$ cat src/rtl/tuser_out_fsm.sv
// Output stage of the SDNet wrapper: queues one tuple per packet and re-attaches it as tuser
// to the outgoing AXIS packet. Beats pass through with zero latency.
module tuser_out_fsm #(
  parameter int unsigned DEPTH  = 4,
  parameter int unsigned ADDR_W = 2
) (
  input  logic                tout_aclk,
  input  logic                tout_arst,
  input  logic                tout_tvalid,
  input  logic [127:0]        tout_tdata,
  input  logic                tout_avalid,
  input  logic [255:0]        tout_adata,
  input  logic [31:0]         tout_akeep,
  input  logic                tout_alast,
  output logic                tout_aready,
  output logic                tout_mvalid,
  output logic [255:0]        tout_mdata,
  output logic [31:0]         tout_mkeep,
  output logic                tout_mlast,
  output logic [127:0]        tout_muser,
  input  logic                tout_mready,
  output logic [ADDR_W:0]     tout_level,
  output logic                tout_ovf
);

  localparam int unsigned LVL_W = ADDR_W + 1;

  typedef enum logic {
    S_SOP  = 1'b0,
    S_BODY = 1'b1
  } state_t;

  state_t              state_q, state_d;
  logic [ADDR_W-1:0]   rd_ptr_q, rd_ptr_d;
  logic [ADDR_W-1:0]   wr_ptr_q, wr_ptr_d;
  logic [LVL_W-1:0]    level_q, level_d;
  logic                ovf_q, ovf_d;
  logic [127:0]        mem_q [DEPTH];

  logic                not_empty;
  logic                accept;
  logic                push;
  logic                pop;
  logic [127:0]        head;

  assign not_empty = (level_q != '0);
  assign head      = mem_q[rd_ptr_q];

  // Data path is a straight wire; only valid/ready/user are controlled.
  assign tout_mdata = tout_adata;
  assign tout_mkeep = tout_akeep;
  assign tout_mlast = tout_alast;
  assign tout_level = level_q;
  assign tout_ovf   = ovf_q;

  always_ff @(posedge tout_aclk) begin
    if (tout_arst) begin
      state_q  <= S_SOP;
      rd_ptr_q <= '0;
      wr_ptr_q <= '0;
      level_q  <= '0;
      ovf_q    <= 1'b0;
    end else begin
      state_q  <= state_d;
      rd_ptr_q <= rd_ptr_d;
      wr_ptr_q <= wr_ptr_d;
      level_q  <= level_d;
      ovf_q    <= ovf_d;
    end
  end

  always_ff @(posedge tout_aclk) begin
    if (push) begin
      mem_q[wr_ptr_q] <= tout_tdata;
    end
  end

  // Handshake and packet tracking; a packet stalls at its first beat until a tuple is queued.
  always_comb begin
    state_d     = state_q;
    tout_aready = 1'b0;
    tout_mvalid = 1'b0;
    tout_muser  = '0;
    pop         = 1'b0;
    accept      = 1'b0;
    if (!tout_arst) begin
      unique case (state_q)
        S_SOP: begin
          tout_mvalid = tout_avalid & not_empty;
          tout_aready = tout_mready & not_empty;
          tout_muser  = not_empty ? head : '0;
          accept      = tout_avalid & tout_aready;
          if (accept) begin
            if (tout_alast) begin
              pop = 1'b1;
            end else begin
              state_d = S_BODY;
            end
          end
        end
        S_BODY: begin
          tout_mvalid = tout_avalid;
          tout_aready = tout_mready;
          tout_muser  = head;
          accept      = tout_avalid & tout_aready;
          if (accept && tout_alast) begin
            pop     = not_empty;
            state_d = S_SOP;
          end
        end
        default: state_d = S_SOP;
      endcase
    end
  end

  // Tuple FIFO bookkeeping; a pop in the same cycle frees room for a push at full.
  always_comb begin
    push     = tout_tvalid & ((level_q < LVL_W'(DEPTH)) | pop);
    rd_ptr_d = pop  ? rd_ptr_q + ADDR_W'(1) : rd_ptr_q;
    wr_ptr_d = push ? wr_ptr_q + ADDR_W'(1) : wr_ptr_q;
    level_d  = level_q + LVL_W'(push) - LVL_W'(pop);
    ovf_d    = ovf_q | (tout_tvalid & ~push);
  end

endmodule
$ cat config.mk
export PLATFORM = ihp-sg13g2
export DESIGN_NAME = tuser_out_fsm
export DESIGN_NICKNAME = d
export VERILOG_FILES = /design/src/rtl/tuser_out_fsm.sv
export SDC_FILE = /design/constraint.sdc
export NUM_CORES = 1
export LEC_CHECK = 0
export BUFFER_PORTS_ARGS = -buffer_cell sg13g2_buf_2
export CORE_ASPECT_RATIO = 1.75
export CORE_UTILIZATION = 56
export CTS_CLUSTER_SIZE = 4
export DETAILED_ROUTE_END_ITERATION = 6
export PLACE_DENSITY = 0.87
export SKIP_LAST_GASP = 1
export SYNTH_ARGS = -nofsm -noshare
export SYNTH_HDL_FRONTEND = slang
export SYNTH_SLANG_ARGS = --single-unit
$ cat constraint.sdc
create_clock -name tout_aclk -period 2.2 [get_ports tout_aclk]
set_clock_uncertainty 0.05 [all_clocks]
set_input_delay 0.11 -clock tout_aclk [delete_from_list [all_inputs] [get_ports tout_aclk]]
set_output_delay 0.11 -clock tout_aclk [all_outputs]
set_load 0.03 [all_outputs]
==> results of run 1 <==
[registers in the layout, summed over array words and instances (netlist names), named ones only]
register	cells
wr_ptr_q	2
rd_ptr_q	2
tout_ovf	1
mem_q	512
state_q	1
tout_level	3
[layout make-up]
cell class	count	share of cell area [%]
sequential	523	42.9
clock inverter	1	0.00910
multi-input combinational	825	26.6
inverter	7	0.0637
clock buffer	183	13.9
timing repair buffer	582	10.2
tie	523	6.35
[worst register-to-register path, stage delays in order, from the launching register on]
cell      delay (ns)
dfrbpq_1        0.18
buf_1           0.17
inv_1           0.15
a21oi_2         0.13
nor3_2          0.31
buf_2           0.25
buf_1           0.27
mux2_1          0.23
[synth_stat cells (all sizes together) (2+ instances only)]
library cell / instances / area, µm²
nor4: 6 / 87.1
inv: 7 / 38.1
o21ai: 5 / 45.4
mux4: 128 / 4880
nor3: 5 / 67.1
dfrbpq: 523 / 25600
nor2b: 2 / 21.8
nor2: 7 / 50.8
and2: 134 / 1220
nand2: 5 / 36.3
xnor2: 2 / 29.0
or2: 2 / 18.1
mux2: 512 / 9290
buf: 404 / 4580
nand3b: 3 / 38.1
a21oi: 10 / 96.2
[cells by family (layout without fill, tap and decap cells)]
family	after synthesis	count (layout)
AO/OA/AOI/OAI	15	15
multiplexers	640	640
AND/OR/NAND/NOR	168	168
other	1	523
XOR/XNOR	2	2
flip-flops	523	523
buffers and inverters	411	773
[repair_timing]
action,4_1_cts,5_1_grt
resized for setup,1,1
hold buffers,130,0
cloned,0,0
pin swaps,0,1
setup buffers,0,1
endpoints found under the hold margin,514,0
setup endpoints to repair,16,19
[metal layers]
layer	track usage, %	vias to the layer above
Metal2	37.8	8889
Metal5	0.262	-
Metal3	20.0	875
Metal4	1.29	14
Metal1	-	7826
[through the flow]
step,hold slack (ns),instances,power (mW)
after detailed placement,0.170,2329,19.7
after floorplan,0.183,2282,19.2
final,0.0579,2644,36.7
after global placement,0.170,2329,19.5
after CTS,0.0179,2643,36.2
after global routing,0.0372,2644,37.4
[report_power, final]
part           switching, mW  internal, mW
Clock                   4.34          12.1
Combinational           1.32          1.89
Sequential              1.08          16.0
[worst min path at each step]
stage	from	slack, ns	cells past startpoint	end
final	tout_tvalid	0.06	4	wr_ptr_q[1]$_SDFFE_PP0P_
after detailed placement	tout_adata[120]	0.17	0	tout_mdata[120]
after global routing	tout_tvalid	0.04	4	wr_ptr_q[1]$_SDFFE_PP0P_
after global placement	tout_adata[120]	0.17	0	tout_mdata[120]
after floorplan	tout_alast	0.18	3	state_q$_SDFF_PP0_
after CTS	tout_tvalid	0.02	4	wr_ptr_q[1]$_SDFFE_PP0P_
[placed cells by master (no fill, tap or decap), types with 3 or more instances in the layout]
| master | count |
|---|---|
| buf_1 | 128 |
| and2_1 | 134 |
| tiehi | 523 |
| buf_4 | 8 |
| buf_8 | 5 |
| nor4_1 | 4 |
| nand2_1 | 5 |
| a21oi_1 | 8 |
| mux2_1 | 512 |
| buf_16 | 183 |
| o21ai_1 | 5 |
| buf_2 | 311 |
| mux4_1 | 128 |
| dlygate4sd3_1 | 130 |
| nor3_2 | 3 |
| nor2_1 | 7 |
| dfrbpq_1 | 522 |
| nand3b_1 | 3 |
| inv_1 | 8 |
==> results.py, run 1 <==
metrics = {
    "status": {
        "status": "finished with violations",
        "violations": "max-fanout violations",
    },
    "sta": {
        "finalHoldViolCount": 0,
        "worst_slack_ns": 0.200,
        "fin_crit_sh_pct": 90.9,
        "fmax_mhz": 500,
        "period_minus_slack_ns": 2.00,
        "slew_headroom_pct": 84.8,
        "worst_pin_slew_ns": 0.382,
        "rsz0062_at_grt": "no",
        "fin_setup_tns_ns": 0,
        "drv_fanout": 1,
        "setup_viol": 0,
        "slew_viol_final": 0,
    },
    "grt": {
        "antenna_found_initial": 0,
        "grt_pass1_wl_mm": 167,
        "gr-total-overflow": 0,
        "grt_util_all_layers_pct": 14.3,
        "grt_max_degree": 17,
        "grt_pass1_vias": 18600,
    },
    "die": {
        "die-area_um2": 105000,
        "boundaryPins": 845,
        "core_um2": 81800,
        "rows": 100,
        "num_tap_cells": 0,
        "dieWidth_um": 252,
        "initial_core_util_pct": 56.4,
        "dieHeight_um": 415,
    },
    "worst_setup_path": {
        "cp-start-kind": "flop",
        "endpoint": "tout_muser[124]",
        "worst-path-buf-inv": 5,
        "end_kind": "output pin",
        "crit_type": "reg2out",
        "cp.arrival_ns": 1.84,
        "crit_fanout": 8,
        "cp_slowest_cell": "buf_1",
        "regToRegSetupSlack_ns": 0.32,
        "crit_cells": 8,
        "reg2reg_from": "tout_level[2]$_SDFF_PP0_",
        "required_ns": 2.04,
        "cp_cell_sequence": "buf_1, nor3_2, a21oi_2, buf_2, buf_2, buf_1, and2_1, buf_2",
        "crit_start": "tout_level[2]$_SDFF_PP0_",
        "rr_worst_depth": 7,
        "r2r_end": "mem_q[1][67]$_DFFE_PP_",
        "cp_common_cell": "buf_2",
        "slowest_delay_ns": 0.20,
        "cp_top_family": "buffers and inverters",
    },
    "clock_tree": {
        "clk_latency_ns": 0.38,
        "clkTransAtPathRegs_ns": 0.02,
        "cts.sinks": 523,
        "cts_made_buffers": 180,
        "h-tree-depth": 5,
        "cts_buffer_depth": 4,
        "cts_tree": "built",
        "cts-root-buf": "buf_16",
    },
    "synth": {
        "ys_seq_elements": 523,
        "synth_top_flop_cell": "dfrbpq_1",
        "synthCells": 1760,
        "synth_compound_area_share_pct": 0.307,
        "synth.yosys.warnings": 1,
        "synth-xor-area-share_pct": 0.0629,
        "synth_comb_area_leader": "multiplexers",
        "synthMuxAreaShare_pct": 30.7,
        "synthesis.area_um2": 46200,
        "synth_cell_types": 29,
        "synth.avg_cell_area_um2": 26.2,
        "seq_area_frac_synth_pct": 55.5,
        "synthSimpleGateAreaFrac_pct": 3.42,
    },
    "routing": {
        "via_per_inst": 6.66,
        "route.vias.total": 17600,
        "dr_wl_metal3_mm": 46.8,
        "topRoutingLayerUsed": "Metal5",
        "final_antenna_net_count": 0,
        "drtIter0Drc": 1253,
        "wl_mm": 117,
        "dr.pass1.iters": 6,
        "wl_metal2_mm": 62.8,
        "drc_errors": 0,
        "wl_metal4_mm": 6.50,
        "wl_per_cell_um": 44.1,
    },
    "placed_design": {
        "dp_slack_ns": 0.410,
        "place.gp.congestion": 0.594,
        "port_buffers": 268,
        "hpwl_mm": 70.2,
        "placed_area_um2": 49300,
    },
    "layout": {
        "final_cell_area_um2": 59800,
        "nets": 3064,
        "antenna_cells": 0,
        "nFillCells": 2652,
        "drive_gt1_share_pct": 19.5,
        "post-route-util_pct": 73.1,
        "ff_latch_area_um2": 25600,
        "area_delta_synth_final_pct": 29.5,
        "multi_input_area_um2": 15900,
    },
    "power_and_ir_drop": {
        "vdd_drop_max_v": 0.00828,
        "leakage_nw": 2060,
        "powerDensity_nw_per_um2": 614,
    },
    "job": {
        "max_cap_viol_count": 0,
    },
    "hold_path": {
        "hp-class": "in2reg",
    },
}
(Power assumes the default switching activity.)
==> inputs of run 2 (changes only) <==
CORE_UTILIZATION = 48   (was 56)
PLACE_DENSITY = 0.79   (was 0.87)
clock period = 1.8 ns   (was 2.2 ns; I/O delays follow)
==> results.py, run 2 (synthesis results as in run 1) <==
metrics = {
    "clock_tree": {
        "clkTransAtPathRegs_ns": 0.02,
        "cts_tree": "built",
        "cts-root-buf": "buf_16",
        "cts.sinks": 523,
        "cts_buffer_depth": 4,
        "clk_latency_ns": 0.38,
        "cts_made_buffers": 180,
        "h-tree-depth": 5,
    },
    "grt": {
        "grt_util_all_layers_pct": 10.5,
        "grt-busiest-layer": "Metal2",
        "gr-total-overflow": 0,
        "grt_max_degree": 17,
        "use_metal3_pct": 15.8,
        "grt_pass1_wl_mm": 144,
        "grt_util_metal4_pct": 0.382,
        "antenna_found_initial": 0,
        "grt_pass1_vias": 17600,
        "grt.metal2_usage_pct": 26.7,
    },
    "die": {
        "core_um2": 95400,
        "die-area_um2": 120000,
        "boundaryPins": 845,
        "rows": 108,
        "dieHeight_um": 445,
        "initial_core_util_pct": 48.4,
        "dieWidth_um": 269,
        "num_tap_cells": 0,
    },
    "layout": {
        "antenna_cells": 0,
        "drive_gt1_share_pct": 21.4,
        "area_delta_synth_final_pct": 30.6,
        "final_common_cell": "tiehi",
        "final_cell_area_um2": 60300,
        "largest_reg_flops": 512,
        "final_cell_mix": "tiehi (523), dfrbpq_1 (522), mux2_1 (512)",
        "largest_register": "mem_q",
        "nets": 3072,
    },
    "sta": {
        "setup_viol": 0,
        "worst_slack_ns": 0.141,
        "rsz0062_at_grt": "yes",
        "whs_ns": 0.0897,
        "drv_fanout": 1,
        "slew_headroom_pct": 88.6,
        "worst_pin_slew_ns": 0.285,
        "fin_crit_sh_pct": 92.2,
        "finalHoldViolCount": 0,
        "period_minus_slack_ns": 1.66,
        "fmax_mhz": 603,
        "slew_viol_final": 0,
    },
    "hold_path": {
        "hp-class": "in2reg",
        "min_to": "state_q$_SDFF_PP0_",
        "worstHoldStart": "tout_mready",
        "whs_path_depth": 4,
    },
    "worst_setup_path": {
        "reg2reg_from": "wr_ptr_q[0]$_SDFFE_PP0P_",
        "crit_type": "reg2out",
        "cp-start-kind": "flop",
        "regToRegSetupSlack_ns": 0.24,
        "required_ns": 1.66,
        "r2r_end": "mem_q[3][44]$_DFFE_PP_",
        "rr_worst_depth": 6,
        "cp.arrival_ns": 1.52,
        "crit_fanout": 8,
        "end_kind": "output pin",
        "crit_start": "tout_level[1]$_SDFF_PP0_",
    },
    "power_and_ir_drop": {
        "leakage_nw": 2850,
        "p_sw_mw": 7.63,
        "p_seq_share_pct": 46.7,
        "pwr-share-comb_pct": 8.5,
        "vdd_drop_max_v": 0.00723,
        "swShare_pct": 17.2,
        "power_frac_clock_pct": 44.8,
        "powerDensity_nw_per_um2": 734,
        "intPower_mw": 36.6,
    },
    "routing": {
        "wl_mm": 97.2,
        "drc_errors": 0,
        "dr.pass1.iters": 5,
        "route.vias.total": 15800,
        "wl_per_cell_um": 36.7,
        "final_antenna_net_count": 0,
        "drtIter0Drc": 675,
        "via_per_inst": 5.97,
    },
    "placed_design": {
        "hpwl_mm": 69.3,
        "port_buffers": 268,
        "place.gp.congestion": 0.568,
        "placed_area_um2": 49700,
        "dp_slack_ns": 0.250,
    },
    "status": {
        "status": "finished with violations",
        "violations": "max-fanout violations",
    },
    "job": {
        "max_cap_viol_count": 0,
    },
}
[run 2: worst max-delay path by stage]
stage | to | slack (ns) | depth (start not counted)
global placement | mem_q[3][65]$_DFFE_PP_ | 0.28 | 8
detailed placement | mem_q[3][65]$_DFFE_PP_ | 0.25 | 8
finish | tout_muser[114] | 0.14 | 7
global route | tout_muser[32] | -0.03 | 6
floorplan | mem_q[0][0]$_DFFE_PP_ | 0.57 | 8
CTS | tout_muser[111] | 0.002 | 5
[run 2: final cells by class]
class	instances	area, µm²
clock inverter	1	5.44
clock buffer	183	8300
tie	523	3800
fill	3930	35100
sequential	523	25600
timing repair buffer	590	6600
multi-input combinational	825	15900
inverter	7	38.1
[run 2: worst max-delay path, cell delays in order (launching register included)]
cell and delay (ns):
dfrbpq_1 0.23, nor3_2 0.16, a21oi_2 0.14, buf_8 0.12
buf_2 0.11, buf_2 0.12, and2_1 0.12, buf_2 0.13
[run 2: power by group through the flow]
stage	logic, mW	clock network (mW)	registers [mW]
floorplan	3.27	0	20.2
global placement	3.35	0	20.6
detailed placement	3.46	0	20.7
CTS	3.73	19.9	20.7
global route	4.08	20.4	20.9
finish	3.78	19.8	20.7
[run 2: timing repair]
action	in CTS	in global routing
hold endpoints to repair	522	0
setup buffers	0	0
cloned	0	0
setup endpoints to repair	47	99
gates resized for setup	8	23
pin swaps	0	1
hold buffers	134	0
[run 2: metrics by stage]
stage	power [mW]	utilization [%]	TNS (ns)	std cells
after floorplan	23.5	-	0	2282
after global placement	23.9	52.0	0	2334
after detailed placement	24.2	52.0	0	2334
after CTS	44.3	63.1	0	2652
after global routing	45.4	63.2	-0.115	2652
final	44.3	63.2	0	2652
[run 2: per-layer routing]
metal / wire [µm] / share of wire (%)
Metal2: 53500 / 55
Metal3: 41600 / 43
Metal4: 1810 / 1.9
Metal5: 307 / 0.32
==> inputs of run 3 (changes only) <==
CORE_UTILIZATION = 53   (was 48)
GPL_TIMING_DRIVEN = 0   (was default)
PLACE_DENSITY = 0.83   (was 0.79)
clock period = 1.9 ns   (was 1.8 ns; I/O delays follow)
==> results.py, run 3 (synthesis results as in run 1) <==
metrics = {
    "status": {
        "status": "finished with violations",
        "violations": "max-fanout violations",
    },
    "layout": {
        "nets": 3665,
        "drive_gt1_share_pct": 27.5,
        "largest_register": "mem_q",
        "antenna_cells": 0,
        "ff_latch_area_um2": 25600,
        "area_delta_synth_final_pct": 44.1,
        "fin_cells": 3245,
        "multi_input_area_um2": 15900,
        "final_cell_mix": "buf_2 (593), tiehi (523), dfrbpq_1 (521)",
        "final_common_cell": "buf_2",
        "nFillCells": 2638,
        "largest_reg_flops": 512,
    },
    "worst_setup_path": {
        "cp_common_cell": "buf_8",
        "required_ns": 2.11,
        "cp_cell_sequence": "buf_2, dlygate4sd3_1, buf_1, nand2_1, nor3_2, buf_8, buf_8, buf_2, buf_8, buf_1, mux2_1",
        "end_kind": "flop",
        "cp.arrival_ns": 2.05,
        "slowest_delay_ns": 0.38,
        "cp-start-kind": "input port",
        "crit_fanout": 8,
        "rr_worst_depth": 10,
        "cp_slowest_cell": "dlygate4sd3_1",
        "crit_type": "in2reg",
    },
    "power_and_ir_drop": {
        "intPower_mw": 35.1,
        "p_seq_share_pct": 45.5,
        "pwr-share-comb_pct": 10.7,
        "swShare_pct": 19.0,
        "power_frac_clock_pct": 43.9,
        "leakage_nw": 2010,
        "powerDensity_nw_per_um2": 651,
        "p_sw_mw": 8.22,
        "total_power_mw": 43.3,
        "vdd_drop_max_v": 0.0201,
    },
    "clock_tree": {
        "h-tree-depth": 5,
        "cts_buffer_depth": 4,
        "cts.sinks": 523,
        "cts_made_buffers": 180,
        "clkTransAtPathRegs_ns": 0.02,
        "cts_tree": "built",
        "cts-root-buf": "buf_16",
        "clk_latency_ns": 0.38,
    },
    "die": {
        "boundaryPins": 845,
        "core_um2": 85900,
        "rows": 102,
        "initial_core_util_pct": 53.8,
        "dieWidth_um": 258,
        "die-area_um2": 110000,
        "dieHeight_um": 425,
        "num_tap_cells": 0,
    },
    "grt": {
        "antenna_found_initial": 1,
        "grt_util_all_layers_pct": 15.2,
        "grt_max_degree": 17,
        "grt_pass1_wl_mm": 187,
        "gr-total-overflow": 0,
        "grt_pass1_vias": 20600,
    },
    "placed_design": {
        "place.gp.congestion": 0.611,
        "dp_slack_ns": -0.230,
        "hpwl_mm": 88.3,
        "dp.cells": 2930,
        "port_buffers": 554,
    },
    "hold_path": {
        "whs_path_depth": 6,
        "hp-class": "in2reg",
    },
    "job": {
        "max_cap_viol_count": 0,
    },
    "sta": {
        "rsz0062_at_grt": "yes",
        "fin_setup_tns_ns": 0,
        "worst_pin_slew_ns": 0.366,
        "slew_viol_final": 0,
        "worst_slack_ns": 0.0578,
        "period_minus_slack_ns": 1.84,
        "fin_crit_sh_pct": 97.0,
        "setup_viol": 0,
        "finalHoldViolCount": 0,
        "fmax_mhz": 543,
        "slew_headroom_pct": 85.4,
        "drv_fanout": 1,
        "whs_ns": 0.112,
    },
    "routing": {
        "via_per_inst": 6.15,
        "route.vias.total": 19900,
        "wl_mm": 133,
        "final_antenna_net_count": 0,
        "wl_per_cell_um": 41.1,
        "dr.pass1.iters": 4,
        "drtIter0Drc": 1234,
        "drc_errors": 0,
    },
}
==> run 3: cell count changes in the layout (fill, tap and decap cells not counted), sizes merged <==
cell / change
buf: +595
dlygate4sd3: -2
==> run 3: final cells by class <==
type	instances	area share [%]
tie cells	523	5.70
inverters	7	0.0573
flip-flops and latches	523	38.5
repair buffers	781	12.3
plain buffers	402	6.97
clock inverters	1	0.00818
multi-input cells	825	23.9
clock buffers	183	12.5
==> run 3: metrics by stage <==
| stage | util, % | cell area [µm²] |
|---|---|---|
| after floorplan | - | 50000 |
| after global placement | 64.0 | 55000 |
| after detailed placement | 64.8 | 55700 |
| after CTS | 77.3 | 66400 |
| after global routing | 77.5 | 66500 |
| final | 77.5 | 66500 |
==> run 3: path summary, 6_finish.rpt <==
path                            startpoint                 endpoint  slack, ns
setup / recovery               tout_tvalid  mem_q[3][119]$_DFFE_PP_       0.06
hold / removal                 tout_mready       state_q$_SDFF_PP0_       0.11
setup reg to reg  tout_level[2]$_SDFF_PP0_  mem_q[3][119]$_DFFE_PP_       0.08
hold reg to reg     mem_q[1][31]$_DFFE_PP_   mem_q[1][31]$_DFFE_PP_       0.26
==> run 3: what timing repair did <==
item	4_1_cts	5_1_grt
setup buffers	1	0
endpoints found under the setup margin	147	143
pin swaps	1	0
resized for setup	71	31
hold endpoints to repair	517	0
hold buffers	132	0
cloned	0	0
==> run 3: power by group through the flow <==
stage	Sequential [mW]	Clock, mW	Combinational (mW)
2_1_floorplan	19.2	0	3.10
3_3_place_gp	19.4	0	3.92
3_5_place_dp	19.6	0	4.10
4_1_cts	19.6	18.8	4.42
5_1_grt	19.9	19.5	4.87
6_report	19.7	19.0	4.62
==> run 3: critical path: cells and delay by family <==
family,cells,cell delay [ns]
buffers and inverters,8,1.41
muxes,1,0.25
and+or+nand+nor,2,0.29
==> run 3: routing by layer <==
metal	vias up	track usage (%)	wire, µm
Metal2	10000	41.4	76000
Metal4	2	1.09	6730
Metal3	850	20.2	50700
Metal5	-	0	15
Metal1	9048	-	-
